[config.mk]
export PLATFORM = asap7
export DESIGN_NAME = apb_master
export DESIGN_NICKNAME = d
export VERILOG_FILES = /design/src/rtl/apb_master.sv
export SDC_FILE = /design/constraint.sdc
export NUM_CORES = 1
export LEC_CHECK = 0
export BUFFER_PORTS_ARGS = -buffer_cell BUFx2_ASAP7_75t_R
export CAP_MARGIN = 30
export CORE_MARGIN = 1
export CORE_UTILIZATION = 30
export CORNER = WC
export DETAILED_ROUTE_END_ITERATION = 16
export HOLD_SLACK_MARGIN = 5.0
export PLACE_DENSITY_LB_ADDON = 0.05
export RECOVER_POWER = 100
export SLEW_MARGIN = 20
export SYNTH_ARGS = -nofsm -noshare
export SYNTH_HDL_FRONTEND = slang
export SYNTH_SLANG_ARGS = --single-unit
[constraint.sdc]
# times in ps, capacitances in fF
create_clock -name clk -period 460 [get_ports clk]
set_clock_uncertainty 20 [all_clocks]
set_input_delay 23 -clock clk [delete_from_list [all_inputs] [get_ports clk]]
set_output_delay 23 -clock clk [all_outputs]
set_load 1 [all_outputs]
[src/rtl/apb_master.sv]
// APB initiator: turns a valid/ready request stream into APB SETUP/ACCESS transfers
// and returns each transfer's result on a one-cycle response strobe.
module apb_master #(
  parameter int unsigned ADDR_WIDTH = 32,
  parameter int unsigned DATA_WIDTH = 32,
  parameter int unsigned TIMEOUT    = 16
) (
  input  logic                    clk,
  input  logic                    rst_n,
  input  logic                    req_valid,
  output logic                    req_ready,
  input  logic                    req_write,
  input  logic [ADDR_WIDTH-1:0]   req_addr,
  input  logic [DATA_WIDTH-1:0]   req_wdata,
  input  logic [DATA_WIDTH/8-1:0] req_strb,
  output logic                    rsp_valid,
  output logic [DATA_WIDTH-1:0]   rsp_rdata,
  output logic                    rsp_slverr,
  output logic                    rsp_timeout,
  output logic                    sel,
  output logic                    enable,
  output logic                    write,
  output logic [ADDR_WIDTH-1:0]   addr,
  output logic [DATA_WIDTH-1:0]   wdata,
  output logic [DATA_WIDTH/8-1:0] strobe,
  output logic                    trnsfr,
  input  logic                    ready,
  input  logic [DATA_WIDTH-1:0]   rdata,
  input  logic                    slverr
);

  localparam int unsigned STRB_W = DATA_WIDTH / 8;
  localparam int unsigned CNT_W  = (TIMEOUT > 1) ? $clog2(TIMEOUT) : 1;

  typedef enum logic [1:0] {
    IDLE   = 2'd0,
    SETUP  = 2'd1,
    ACCESS = 2'd2
  } state_e;

  state_e              state_q, state_d;
  logic                sel_q, sel_d;
  logic                enable_q, enable_d;
  logic                write_q, write_d;
  logic [ADDR_WIDTH-1:0] addr_q, addr_d;
  logic [DATA_WIDTH-1:0] wdata_q, wdata_d;
  logic [STRB_W-1:0]   strobe_q, strobe_d;
  logic                rsp_valid_q, rsp_valid_d;
  logic [DATA_WIDTH-1:0] rsp_rdata_q, rsp_rdata_d;
  logic                rsp_slverr_q, rsp_slverr_d;
  logic                rsp_timeout_q, rsp_timeout_d;
  logic [CNT_W-1:0]    cnt_q, cnt_d;
  logic                timeout_hit;
  logic                capture;

  // Expiry is the last tolerated wait cycle; ready in that same cycle still wins.
  assign timeout_hit = (TIMEOUT != 0) && (cnt_q == CNT_W'(TIMEOUT - 1));

  always_ff @(posedge clk or negedge rst_n) begin
    if (!rst_n) begin
      state_q       <= IDLE;
      sel_q         <= 1'b0;
      enable_q      <= 1'b0;
      write_q       <= 1'b0;
      addr_q        <= '0;
      wdata_q       <= '0;
      strobe_q      <= '0;
      rsp_valid_q   <= 1'b0;
      rsp_rdata_q   <= '0;
      rsp_slverr_q  <= 1'b0;
      rsp_timeout_q <= 1'b0;
      cnt_q         <= '0;
    end else begin
      state_q       <= state_d;
      sel_q         <= sel_d;
      enable_q      <= enable_d;
      write_q       <= write_d;
      addr_q        <= addr_d;
      wdata_q       <= wdata_d;
      strobe_q      <= strobe_d;
      rsp_valid_q   <= rsp_valid_d;
      rsp_rdata_q   <= rsp_rdata_d;
      rsp_slverr_q  <= rsp_slverr_d;
      rsp_timeout_q <= rsp_timeout_d;
      cnt_q         <= cnt_d;
    end
  end

  always_comb begin
    state_d       = state_q;
    sel_d         = sel_q;
    enable_d      = enable_q;
    write_d       = write_q;
    addr_d        = addr_q;
    wdata_d       = wdata_q;
    strobe_d      = strobe_q;
    rsp_valid_d   = 1'b0;
    rsp_rdata_d   = rsp_rdata_q;
    rsp_slverr_d  = rsp_slverr_q;
    rsp_timeout_d = rsp_timeout_q;
    cnt_d         = cnt_q;
    req_ready     = 1'b0;
    capture       = 1'b0;

    case (state_q)
      IDLE: begin
        req_ready = 1'b1;
        capture   = req_valid;
      end
      SETUP: begin
        state_d  = ACCESS;
        enable_d = 1'b1;
      end
      ACCESS: begin
        if (ready) begin
          rsp_valid_d   = 1'b1;
          rsp_slverr_d  = slverr;
          rsp_rdata_d   = (!write_q && !slverr) ? rdata : '0;
          rsp_timeout_d = 1'b0;
          req_ready     = 1'b1;
          capture       = req_valid;
          if (!req_valid) begin
            state_d  = IDLE;
            sel_d    = 1'b0;
            enable_d = 1'b0;
          end
        end else if (timeout_hit) begin
          // Forced completion never chains into a back-to-back transfer.
          rsp_valid_d   = 1'b1;
          rsp_slverr_d  = 1'b1;
          rsp_rdata_d   = '0;
          rsp_timeout_d = 1'b1;
          state_d       = IDLE;
          sel_d         = 1'b0;
          enable_d      = 1'b0;
        end else begin
          cnt_d = cnt_q + CNT_W'(1);
        end
      end
      default: begin
        state_d  = IDLE;
        sel_d    = 1'b0;
        enable_d = 1'b0;
      end
    endcase

    if (capture) begin
      state_d  = SETUP;
      sel_d    = 1'b1;
      enable_d = 1'b0;
      write_d  = req_write;
      addr_d   = req_addr;
      wdata_d  = req_wdata;
      strobe_d = req_write ? req_strb : '0;
      cnt_d    = '0;
    end
  end

  assign trnsfr      = (state_q == ACCESS) && req_valid;
  assign sel         = sel_q;
  assign enable      = enable_q;
  assign write       = write_q;
  assign addr        = addr_q;
  assign wdata       = wdata_q;
  assign strobe      = strobe_q;
  assign rsp_valid   = rsp_valid_q;
  assign rsp_rdata   = rsp_rdata_q;
  assign rsp_slverr  = rsp_slverr_q;
  assign rsp_timeout = rsp_timeout_q;

endmodule

[asap7_excerpts/config.mk]
# Some lines of asap7/config.mk
# A value set with ?= is a default, which the design's own settings replace.
export DONT_USE_CELLS          = *x1p*_ASAP7* *xp*_ASAP7*
export DONT_USE_CELLS          += SDF* ICG*
export IO_PLACER_H             ?= M4
export IO_PLACER_V             ?= M5
export PLACE_DENSITY ?= 0.60
export MIN_ROUTING_LAYER       ?= M2
export MIN_CLK_ROUTING_LAYER   ?= M4
export MAX_ROUTING_LAYER       ?= M7
[asap7_excerpts/tech.lef]
# Some lines of asap7/lef/asap7_tech_1x_201209.lef
LAYER M1
  TYPE ROUTING ;
  DIRECTION VERTICAL ;
  PITCH 0.036 ;
  WIDTH 0.018 ;
END M1
LAYER M2
  TYPE ROUTING ;
  DIRECTION HORIZONTAL ;
  WIDTH 0.018 ;
  PITCH 0.045 0.036 ;
END M2
LAYER M3
  TYPE ROUTING ;
  DIRECTION VERTICAL ;
  PITCH 0.036 ;
  WIDTH 0.018 ;
END M3
LAYER M4
  TYPE ROUTING ;
  DIRECTION HORIZONTAL ;
  PITCH 0.048 ;
  WIDTH 0.024 ;
END M4
LAYER M5
  TYPE ROUTING ;
  DIRECTION VERTICAL ;
  PITCH 0.048 ;
  WIDTH 0.024 ;
END M5
LAYER M6
  TYPE ROUTING ;
  DIRECTION HORIZONTAL ;
  PITCH 0.064 ;
  WIDTH 0.032 ;
END M6
LAYER M7
  TYPE ROUTING ;
  DIRECTION VERTICAL ;
  PITCH 0.064 ;
  WIDTH 0.032 ;
  TYPE ROUTING ;
  DIRECTION VERTICAL ;
END M7
# Some lines of asap7/lef/asap7sc7p5t_28_R_1x_220121a.lef
SITE asap7sc7p5t
  CLASS CORE ;
  SIZE 0.054 BY 0.270 ;
END asap7sc7p5t
[asap7_excerpts/setRC.tcl]
# Some lines of asap7/setRC.tcl
# kohm/um and fF/um, for estimates until the routed wires are extracted.
set_layer_rc -layer M2 -resistance 4.62311E-02 -capacitance 1.84542E-01
set_layer_rc -layer M3 -resistance 3.63251E-02 -capacitance 1.53955E-01
set_layer_rc -layer M4 -resistance 2.03083E-02 -capacitance 1.89434E-01
set_layer_rc -layer M5 -resistance 1.93005E-02 -capacitance 1.71593E-01
set_layer_rc -layer M6 -resistance 1.18619E-02 -capacitance 1.76146E-01
set_layer_rc -layer M7 -resistance 1.25311E-02 -capacitance 1.47030E-01
set_wire_rc -signal -resistance 3.23151E-02 -capacitance 1.73323E-01
set_wire_rc -clock -resistance 5.13971E-02 -capacitance 1.44549E-01
[asap7_excerpts/cells.lib]
/* Parts of the Liberty data used for synthesis and timing (excerpt, values as in the source).
   Cells: for some kinds of gate, the type with the most total area after synthesis. It also covers
   part of the worst setup path after synthesis. Some of that path's arcs have their delay table,
   with only the index points near the path's slews and loads. The other tables are samples, cut to
   their first index points. All files have the units and conditions of the first. Everything else
   is left out. */
/* asap7/lib/NLDM/asap7sc7p5t_AO_RVT_SS_nldm_211120.lib.gz */
library (asap7sc7p5t_AO_RVT_SS_nldm_211120) {
  delay_model : table_lookup;
  capacitive_load_unit (1,ff);
  leakage_power_unit : "1pW";
  time_unit : "1ps";
  voltage_unit : "1V";
  input_threshold_pct_fall : 50;
  input_threshold_pct_rise : 50;
  nom_temperature : 100;
  nom_voltage : 0.63;
  output_threshold_pct_fall : 50;
  output_threshold_pct_rise : 50;
  slew_lower_threshold_pct_fall : 10;
  slew_lower_threshold_pct_rise : 10;
  slew_upper_threshold_pct_fall : 90;
  slew_upper_threshold_pct_rise : 90;
  operating_conditions (PVT_0P63V_100C) {
    process : 1;
    temperature : 100;
    voltage : 0.63;
  }
  lu_table_template (delay_template_7x7_x1) {
    variable_1 : input_net_transition;
    variable_2 : total_output_net_capacitance;
  }
  power_lut_template (power_template_7x7_x1) {
    variable_1 : input_transition_time;
    variable_2 : total_output_net_capacitance;
  }
  cell (AO211x2_ASAP7_75t_R) {
    area : 0.23328;
    pin (Y) {
      direction : output;
      function : "(A1 * A2) + (B) + (C)";
      timing () {
        related_pin : "A2";
        timing_sense : positive_unate;
        timing_type : combinational;
        cell_fall (delay_template_7x7_x1) {
          index_1 ("20, 40, 80");
          index_2 ("2.88, 5.76, 11.52");
          values ( \
            "45.0265, 53.6756, 68.8023", \
            "48.8064, 57.4638, 72.5882", \
            "54.361, 63.2076, 78.5059" \
          );
        }
      }
    }
    pin (A1) {
      direction : input;
      capacitance : 0.843544;
    }
    pin (A2) {
      direction : input;
      capacitance : 0.793978;
    }
    pin (B) {
      direction : input;
      capacitance : 0.768002;
    }
    pin (C) {
      direction : input;
      capacitance : 0.807729;
    }
  }
  cell (AO21x1_ASAP7_75t_R) {
    area : 0.08748;
    leakage_power () {
      value : 1595.57;
    }
    pin (Y) {
      direction : output;
      function : "(A1 * A2) + (B)";
      internal_power () {
        related_pin : "B";
        when : "(!A1 * !A2)";
        rise_power (power_template_7x7_x1) {
          index_1 ("5, 10, 20");
          index_2 ("0.72, 1.44");
          values ( \
            "0.0825674, 0.085276", \
            "0.0801757, 0.0829891", \
            "0.0757783, 0.0782676" \
          );
        }
      }
    }
    pin (A1) {
      direction : input;
      capacitance : 0.514506;
    }
    pin (A2) {
      direction : input;
      capacitance : 0.528252;
    }
    pin (B) {
      direction : input;
      capacitance : 0.529141;
    }
  }
}
/* asap7/lib/NLDM/asap7sc7p5t_INVBUF_RVT_SS_nldm_220122.lib.gz */
library (asap7sc7p5t_INVBUF_RVT_SS_nldm_211120) {
  lu_table_template (delay_template_7x7_x1) {
    variable_1 : input_net_transition;
    variable_2 : total_output_net_capacitance;
  }
  cell (BUFx4f_ASAP7_75t_R) {
    area : 0.11664;
    pin (Y) {
      direction : output;
      function : "A";
      timing () {
        related_pin : "A";
        timing_sense : positive_unate;
        timing_type : combinational;
        cell_rise (delay_template_7x7_x1) {
          index_1 ("20, 40");
          index_2 ("2.88, 5.76");
          values ( \
            "28.7591, 34.0013", \
            "35.4443, 40.6857" \
          );
        }
      }
    }
    pin (A) {
      direction : input;
      capacitance : 0.948612;
    }
  }
  cell (INVx1_ASAP7_75t_R) {
    area : 0.04374;
    leakage_power () {
      value : 707.158;
    }
    pin (Y) {
      direction : output;
      function : "!A";
    }
    pin (A) {
      direction : input;
      capacitance : 0.578766;
    }
  }
  cell (INVx3_ASAP7_75t_R) {
    area : 0.0729;
    pin (Y) {
      direction : output;
      function : "!A";
      timing () {
        related_pin : "A";
        timing_sense : negative_unate;
        timing_type : combinational;
        cell_rise (delay_template_7x7_x1) {
          index_1 ("40, 80, 160");
          index_2 ("1.44, 2.88, 5.76, 11.52");
          values ( \
            "16.6741, 22.0196, 30.0672, 42.6919", \
            "21.7425, 29.1648, 40.5314, 56.9898", \
            "28.1855, 38.4913, 54.226, 77.2966" \
          );
        }
      }
    }
    pin (A) {
      direction : input;
      capacitance : 1.64217;
    }
  }
}
/* asap7/lib/NLDM/asap7sc7p5t_OA_RVT_SS_nldm_211120.lib.gz */
library (asap7sc7p5t_OA_RVT_SS_nldm_211120) {
  lu_table_template (delay_template_7x7_x1) {
    variable_1 : input_net_transition;
    variable_2 : total_output_net_capacitance;
  }
  cell (OA21x2_ASAP7_75t_R) {
    area : 0.10206;
    pin (Y) {
      direction : output;
      function : "(A1 * B) + (A2 * B)";
      timing () {
        related_pin : "A2";
        timing_sense : positive_unate;
        timing_type : combinational;
        cell_rise (delay_template_7x7_x1) {
          index_1 ("10, 20, 40");
          index_2 ("1.44, 2.88");
          values ( \
            "31.1378, 36.9426", \
            "34.4244, 40.1702", \
            "40.7443, 46.4653" \
          );
        }
      }
    }
    pin (A1) {
      direction : input;
      capacitance : 0.513005;
    }
    pin (A2) {
      direction : input;
      capacitance : 0.542924;
    }
    pin (B) {
      direction : input;
      capacitance : 0.531608;
    }
  }
}
/* asap7/lib/NLDM/asap7sc7p5t_SEQ_RVT_SS_nldm_220123.lib */
library (asap7sc7p5t_SEQ_RVT_SS_nldm_220123) {
  lu_table_template (delay_template_7x7) {
    variable_1 : input_net_transition;
    variable_2 : total_output_net_capacitance;
  }
  power_lut_template (passive_power_template_7x1) {
    variable_1 : input_transition_time;
  }
  cell (DFFASRHQNx1_ASAP7_75t_R) {
    area : 0.37908;
    leakage_power () {
      value : 4004.39;
    }
    pin (QN) {
      direction : output;
      function : "IQN";
      timing () {
        related_pin : "CLK";
        timing_sense : non_unate;
        timing_type : rising_edge;
        cell_fall (delay_template_7x7) {
          index_1 ("5, 10, 20");
          index_2 ("1.44, 2.88, 5.76");
          values ( \
            "89.6984, 103.894, 124.444", \
            "91.5516, 105.75, 126.286", \
            "95.2297, 109.433, 129.978" \
          );
        }
      }
    }
    pin (CLK) {
      direction : input;
      capacitance : 0.433982;
      internal_power () {
        when : "(!D * !RESETN * !SETN * !QN)";
        rise_power (passive_power_template_7x1) {
          index_1 ("5, 10, 20");
          values ( \
            "0.212268, 0.210696, 0.208206" \
          );
        }
      }
    }
    pin (D) {
      direction : input;
      capacitance : 0.527811;
    }
    pin (RESETN) {
      direction : input;
      capacitance : 0.704025;
    }
    pin (SETN) {
      direction : input;
      capacitance : 1.02641;
    }
    ff (IQN,IQNN) {
      clear : "!SETN";
      clocked_on : "CLK";
      next_state : "!D";
      preset : "!RESETN";
    }
  }
}
/* asap7/lib/NLDM/asap7sc7p5t_SIMPLE_RVT_SS_nldm_211120.lib.gz */
library (asap7sc7p5t_SIMPLE_RVT_SS_nldm_211120) {
  lu_table_template (delay_template_7x7_x1) {
    variable_1 : input_net_transition;
    variable_2 : total_output_net_capacitance;
  }
  cell (AND3x1_ASAP7_75t_R) {
    area : 0.08748;
    leakage_power () {
      value : 1507.8;
    }
    pin (Y) {
      direction : output;
      function : "(A * B * C)";
    }
    pin (A) {
      direction : input;
      capacitance : 0.548668;
    }
    pin (B) {
      direction : input;
      capacitance : 0.511133;
    }
    pin (C) {
      direction : input;
      capacitance : 0.510343;
    }
  }
  cell (OR4x1_ASAP7_75t_R) {
    area : 0.10206;
    pin (Y) {
      direction : output;
      function : "(A) + (B) + (C) + (D)";
      timing () {
        related_pin : "D";
        timing_sense : positive_unate;
        timing_type : combinational;
        cell_fall (delay_template_7x7_x1) {
          index_1 ("40, 80");
          index_2 ("0.72, 1.44, 2.88");
          values ( \
            "62.8918, 69.2171, 79.3043", \
            "68.3739, 74.7798, 84.9038" \
          );
        }
      }
    }
    pin (A) {
      direction : input;
      capacitance : 0.553988;
    }
    pin (B) {
      direction : input;
      capacitance : 0.50988;
    }
    pin (C) {
      direction : input;
      capacitance : 0.505853;
    }
    pin (D) {
      direction : input;
      capacitance : 0.524946;
    }
  }
}
# --- Word-level counts from Yosys, hierarchy flattened ---
# Index checks and enable logic that the tools add are counted.
word_totals:
  word_cells: 64
  reg_bits: 112
  output_inout_bits: 108
classes:
  mux: 30
  n_addsub: 1
  eq_ne: 9
  reduce_logical: 12
op_table:
  columns: ["operator", "n"]
  rows:
  - ["2-to-1 mux 32 bit", 3]
  - ["2-to-1 mux 4 bit", 5]
  - ["2-to-1 mux 1 bit", 13]
  - ["AND reduction 3 bit", 3]
  - ["2-to-1 mux 2 bit", 4]
  - ["!= test 4 bit (second input constant)", 2]
  - ["!= test 2 x 1 -> 1 bit (second input constant)", 3]
  - ["one-hot mux 1 bit (2 select lines)", 3]
  - ["one-hot mux 2 bit (3 select lines)", 1]
  - ["adder 4 x 1 -> 4 bit (second input constant)", 1]
  - ["equality test 4 bit (second input constant)", 1]
  - ["nonzero test 2 bit", 2]
  - ["one-hot mux 1 bit (3 select lines)", 1]
  - ["equality test 2 x 1 -> 1 bit (second input constant)", 1]
  - ["equality test 2 bit (second input constant)", 1]
  - ["logical AND 1 bit", 2]
  - ["zero test 1 bit", 2]
  - ["zero test 2 bit", 1]
  - ["!= test 2 bit (second input constant)", 1]
  - ["AND reduction 2 bit", 1]
  - ["OR reduction 2 bit", 1]

# --- Logic depth before layout (Yosys ltp) ---
depth:
  ltp_word: 5
  depth_mapped: 5

# --- Worst setup path before layout ---
# OpenSTA, ideal clock, no wires.
synth_timing:
  path_kind: "reg2reg"
  from: "register cnt_q[2]"
  to: "register rsp_rdata_q[10] (netlist: rsp_rdata[10])"
  slack_ps: 68.5
  synth_period_minus_slack_ps: 391.5
  required_ps: 406.0
  arrival_ps: 337.4
  path_stages_with_launch: 6
  cell_sequence: "DFFASRHQNx1 OR4x1 AO211x2 INVx3 BUFx4f OA21x2"
synth_via:
  elab_chain_len: 3
synth_lines:
  columns: ["item", "line_no", "rtl"]
  rows:
  - ["start: declaration", "52", "logic [CNT_W-1:0] cnt_q, cnt_d;"]
  - ["start signal: assignment", "85", "cnt_q <= cnt_d;"]
  - ["equality test 4 bit", "57", "assign timeout_hit = (TIMEOUT != 0) && (cnt_q == CNT_W'(TIMEOUT - 1));"]
  - ["nonzero test 2 bit (no source line)", null, null]
  - ["AND reduction 2 bit (no source line)", null, null]
  - ["end signal: assignment", "82", "rsp_rdata_q <= rsp_rdata_d;"]
  - ["end: declaration", "49", "logic [DATA_WIDTH-1:0] rsp_rdata_q, rsp_rdata_d;"]
# Every way passes these cells.
# A chain may end at the register's enable or synchronous reset.

# --- Final worst setup path ---
layout_timing:
  from: "register cnt_q[0]"
  to: "register rsp_rdata_q[25] (netlist: rsp_rdata[25])"
# Same word-level chain as after synthesis.

# --- The excerpt's cells in the synthesized netlist ---
synth_cell_usage:
  columns: ["lib_cell", "n", "area_um2"]
  rows:
  - ["DFFASRHQNx1", 111, 42.078]
  - ["AO21x1", 102, 8.923]
  - ["AND3x1", 71, 6.211]
  - ["INVx1", 112, 4.899]
  - ["OA21x2", 36, 3.674]
  - ["AO211x2", 1, 0.233]
  - ["BUFx4f", 2, 0.233]
  - ["OR4x1", 1, 0.102]
  - ["INVx3", 1, 0.073]
  - ["other types (17)", 46, 4.257]
  - ["total", 483, 70.684]

# --- Worst setup path after synthesis, arc by arc ---
# OpenSTA, ideal clock, no wires.
synth_launch:
  path_kind: "reg2reg"
  launch_clock_arrival_ps: 0.0
synth_arcs:
  columns: ["lib_cell", "pins", "edge_in_out", "in_slew_ps", "fanout", "output_load_fF", "cell_delay_ps"]
  rows:
  - ["DFFASRHQNx1", "CLK to QN", "rise to fall", 0.0, 4, 2.56, 98.9]
  - ["OR4x1", "D to Y", "fall to fall", 56.8, 5, 2.79, 81.0]
  - ["AO211x2", "A2 to Y", "fall to fall", 43.7, 7, 6.47, 59.9]
  - ["INVx3", "A to Y", "fall to rise", 42.1, 6, 4.65, 27.4]
  - ["BUFx4f", "A to Y", "rise to rise", 32.8, 10, 5.43, 37.7]
  - ["OA21x2", "A2 to Y", "rise to rise", 25.6, 1, 0.53, 32.6]
synth_capture:
  arrival_ps: 337.4
  required_ps: 406.0
  slack_ps: 68.5

==> out/metrics.yaml <==
synth_top_area_cell: "DFFASRHQNx1"
start_kind: "flip-flop"
power.density_mw_per_mm2: 6520
fin_crit_sh_pct: 96.3
clock_sinks: 111
finalHoldViolations: 0
synth-seq-cells: 111
place_hpwl_um: 1320
finalPower_uw: 772
die_w_um: 17.3
vdd_drop_max_uv: 2130
pwr-share-comb_pct: 44.1
num_vias: 7044
violations: "slew limit"
holdWs_ps: 16.1
fin_ws_ps: 17.1
grt_pass1_vias: 6221
synth.area.top_cells: "DFFASRHQNx1, AO21x1, AND3x1"
worstSkewPairLatency_ps: 97
drt_iter0_drc: 134
post-synth-top-count-cell: "INVx1"
required_ps: 533
core_area_um2: 231
antenna_left: 0
n_antenna_cell: 0
hold_path_class: "primary input to flip-flop"
start_util_pct: 30.6
clk_pin_slew_ps: 46
setup_viol: 0
area_delta_synth_final_pct: 67.7
drt-wirelength-per-cell_um: 1.65
io_buffers: 213
grt_max_degree: 65
cts_htree_levels: 3
syn-cell-area_um2: 70.7
yosysWarnings: 1
switchingPower_uw: 245
clockBufferDepth: 2
crit_arrival_ps: 516
swShare_pct: 31.7
ios: 214
fin_setup_tns_ps: 0
synth.top_cell.area_share_pct: 59.5
die_y_um: 17.3
drc: 0
synthArstFlopShare_pct: 100
overflow: 0
synth_area_per_cell_um2: 0.146
syn_inst: 483
synthFlopType: "DFFASRHQNx1"
synth.distinct_cells: 26
final_util_pct: 51.3
path_class: "flip-flop to flip-flop"
synth_common_cells: "INVx1, DFFASRHQNx1, AO21x1"
routed_via_density: 5.66
fmax_mhz: 2260
layoutNonFillerInstCount: 1245
path_max_fanout: 23
cts_tree: "done"
endpoint_kind: "flip-flop"
power_leakage_nw: 1200
relSlewSlack_pct: -44.5
dp_slack_ps: 12.5
postLayoutCellArea_um2: 119
cts-buffers-inserted: 9
drive_gt1_share_pct: 54.1
place.gp.congestion: 0.541
dieArea_um2: 301
internal_power_uw: 527
fillers: 1278
dr.pass1.iters: 4
status: "complete, but fails checks"
fin_nets: 1236
dp_cells: 900
grt_pass1_wl_um: 3040
placed_area_um2: 93.0
grtUsageTotal_pct: 7.82
wl_um: 2050
cts-root-buf: "BUFx4"
maxCapViolations: 0
rsz0062_at_grt: "no"
multi_input_area_um2: 21.0
seqPwrFrac_pct: 41.6
slew_violations: 65
fin_crit_ps: 443
rows: 56
power_frac_clock_pct: 14.2
worstMarginPinSlew_ps: 462
register_area_um2: 42.1
yosysSeqAreaShare_pct: 59.5
[logic make-up after synthesis]
family / Yosys count / synth area share [%]
xor gates and xnor gates: 2 / 0.454
buffers and inverters: 144 / 10.8
and+or+nand+nor: 82 / 10.3
DFF: 111 / 59.5
AOI/OAI and AO/OA: 143 / 18.9
other: 1 / 0.0619
[worst max-delay path: stages, from the launching register on]
cell         delay (ps)
DFFASRHQNx1         116
OR4x1                83
AO211x2              70
BUFx6f               54
AO21x1               38
BUFx2                28
OA21x2               25
[power groups by stage]
| stage | clock network, mW | logic [mW] | registers, mW |
|---|---|---|---|
| floorplan | 0 | 0.178 | 0.327 |
| global placement | 0 | 0.291 | 0.329 |
| detailed placement | 0 | 0.292 | 0.329 |
| CTS | 0.112 | 0.322 | 0.322 |
| global route | 0.118 | 0.361 | 0.325 |
| finish | 0.110 | 0.341 | 0.322 |
[final cells by class]
| cell class | count | share of cell area, % |
|---|---|---|
| sequential | 111 | 35.5 |
| timing repair buffer | 556 | 34.5 |
| multi-input combinational | 227 | 17.7 |
| inverter | 114 | 4.24 |
| tie | 111 | 4.10 |
| tap | 112 | 2.76 |
| clock buffer | 11 | 1.01 |
| clock inverter | 3 | 0.197 |
[registers in the layout (all words and copies together), names as in the netlist]
register,cells
addr,32
rsp_rdata,32
sel,1
rsp_timeout,1
write,1
cnt_q,4
wdata,32
state_q,2
rsp_slverr,1
strobe,4
rsp_valid,1
[repair_timing]
item / CTS / global route
hold buffers: 185 / 145
endpoints found under the hold margin: 171 / 52
setup buffers: 1 / 0
endpoints found under the setup margin: 1 / 33
[worst paths after layout]
kind | start | endpoint | slack [ps] | cells after the start
max | cnt_q[0] | rsp_rdata[25] | 17 | 6
min in group asynchronous | rst_n | addr[18] | 47 | 6
min | req_wdata[15] | wdata[15] | 16 | 5
max reg2reg | cnt_q[0] | rsp_rdata[25] | 17 | 6
min reg2reg | addr[31] | addr[31] | 82 | 2
max in group asynchronous | rst_n | addr[29] | 212 | 5
[layout by cell type (no fill, tap or decap), types with 2 or more instances in the layout]
cell / count
DFFASRHQNx1: 111
AND4x1: 2
AO21x1: 102
OA21x2: 36
BUFx2: 551
BUFx4: 10
XNOR2x2: 2
INVx3: 2
INVx1: 113
INVx4: 2
BUFx6f: 4
AND3x1: 71
TIEHIx1: 111
AND2x2: 3
[routing by layer]
metal / vias up / track usage [%] / wire length [um]
M5: 0 / 3.32 / 109
M6: 0 / 0 / 0
M4: 113 / 3.10 / 175
M1: 2721 / - / -
M7: - / 0 / 0
M2: 3818 / 17.6 / 811
M3: 392 / 14.7 / 953
No activity file was read; power rests on OpenSTA's default activity.
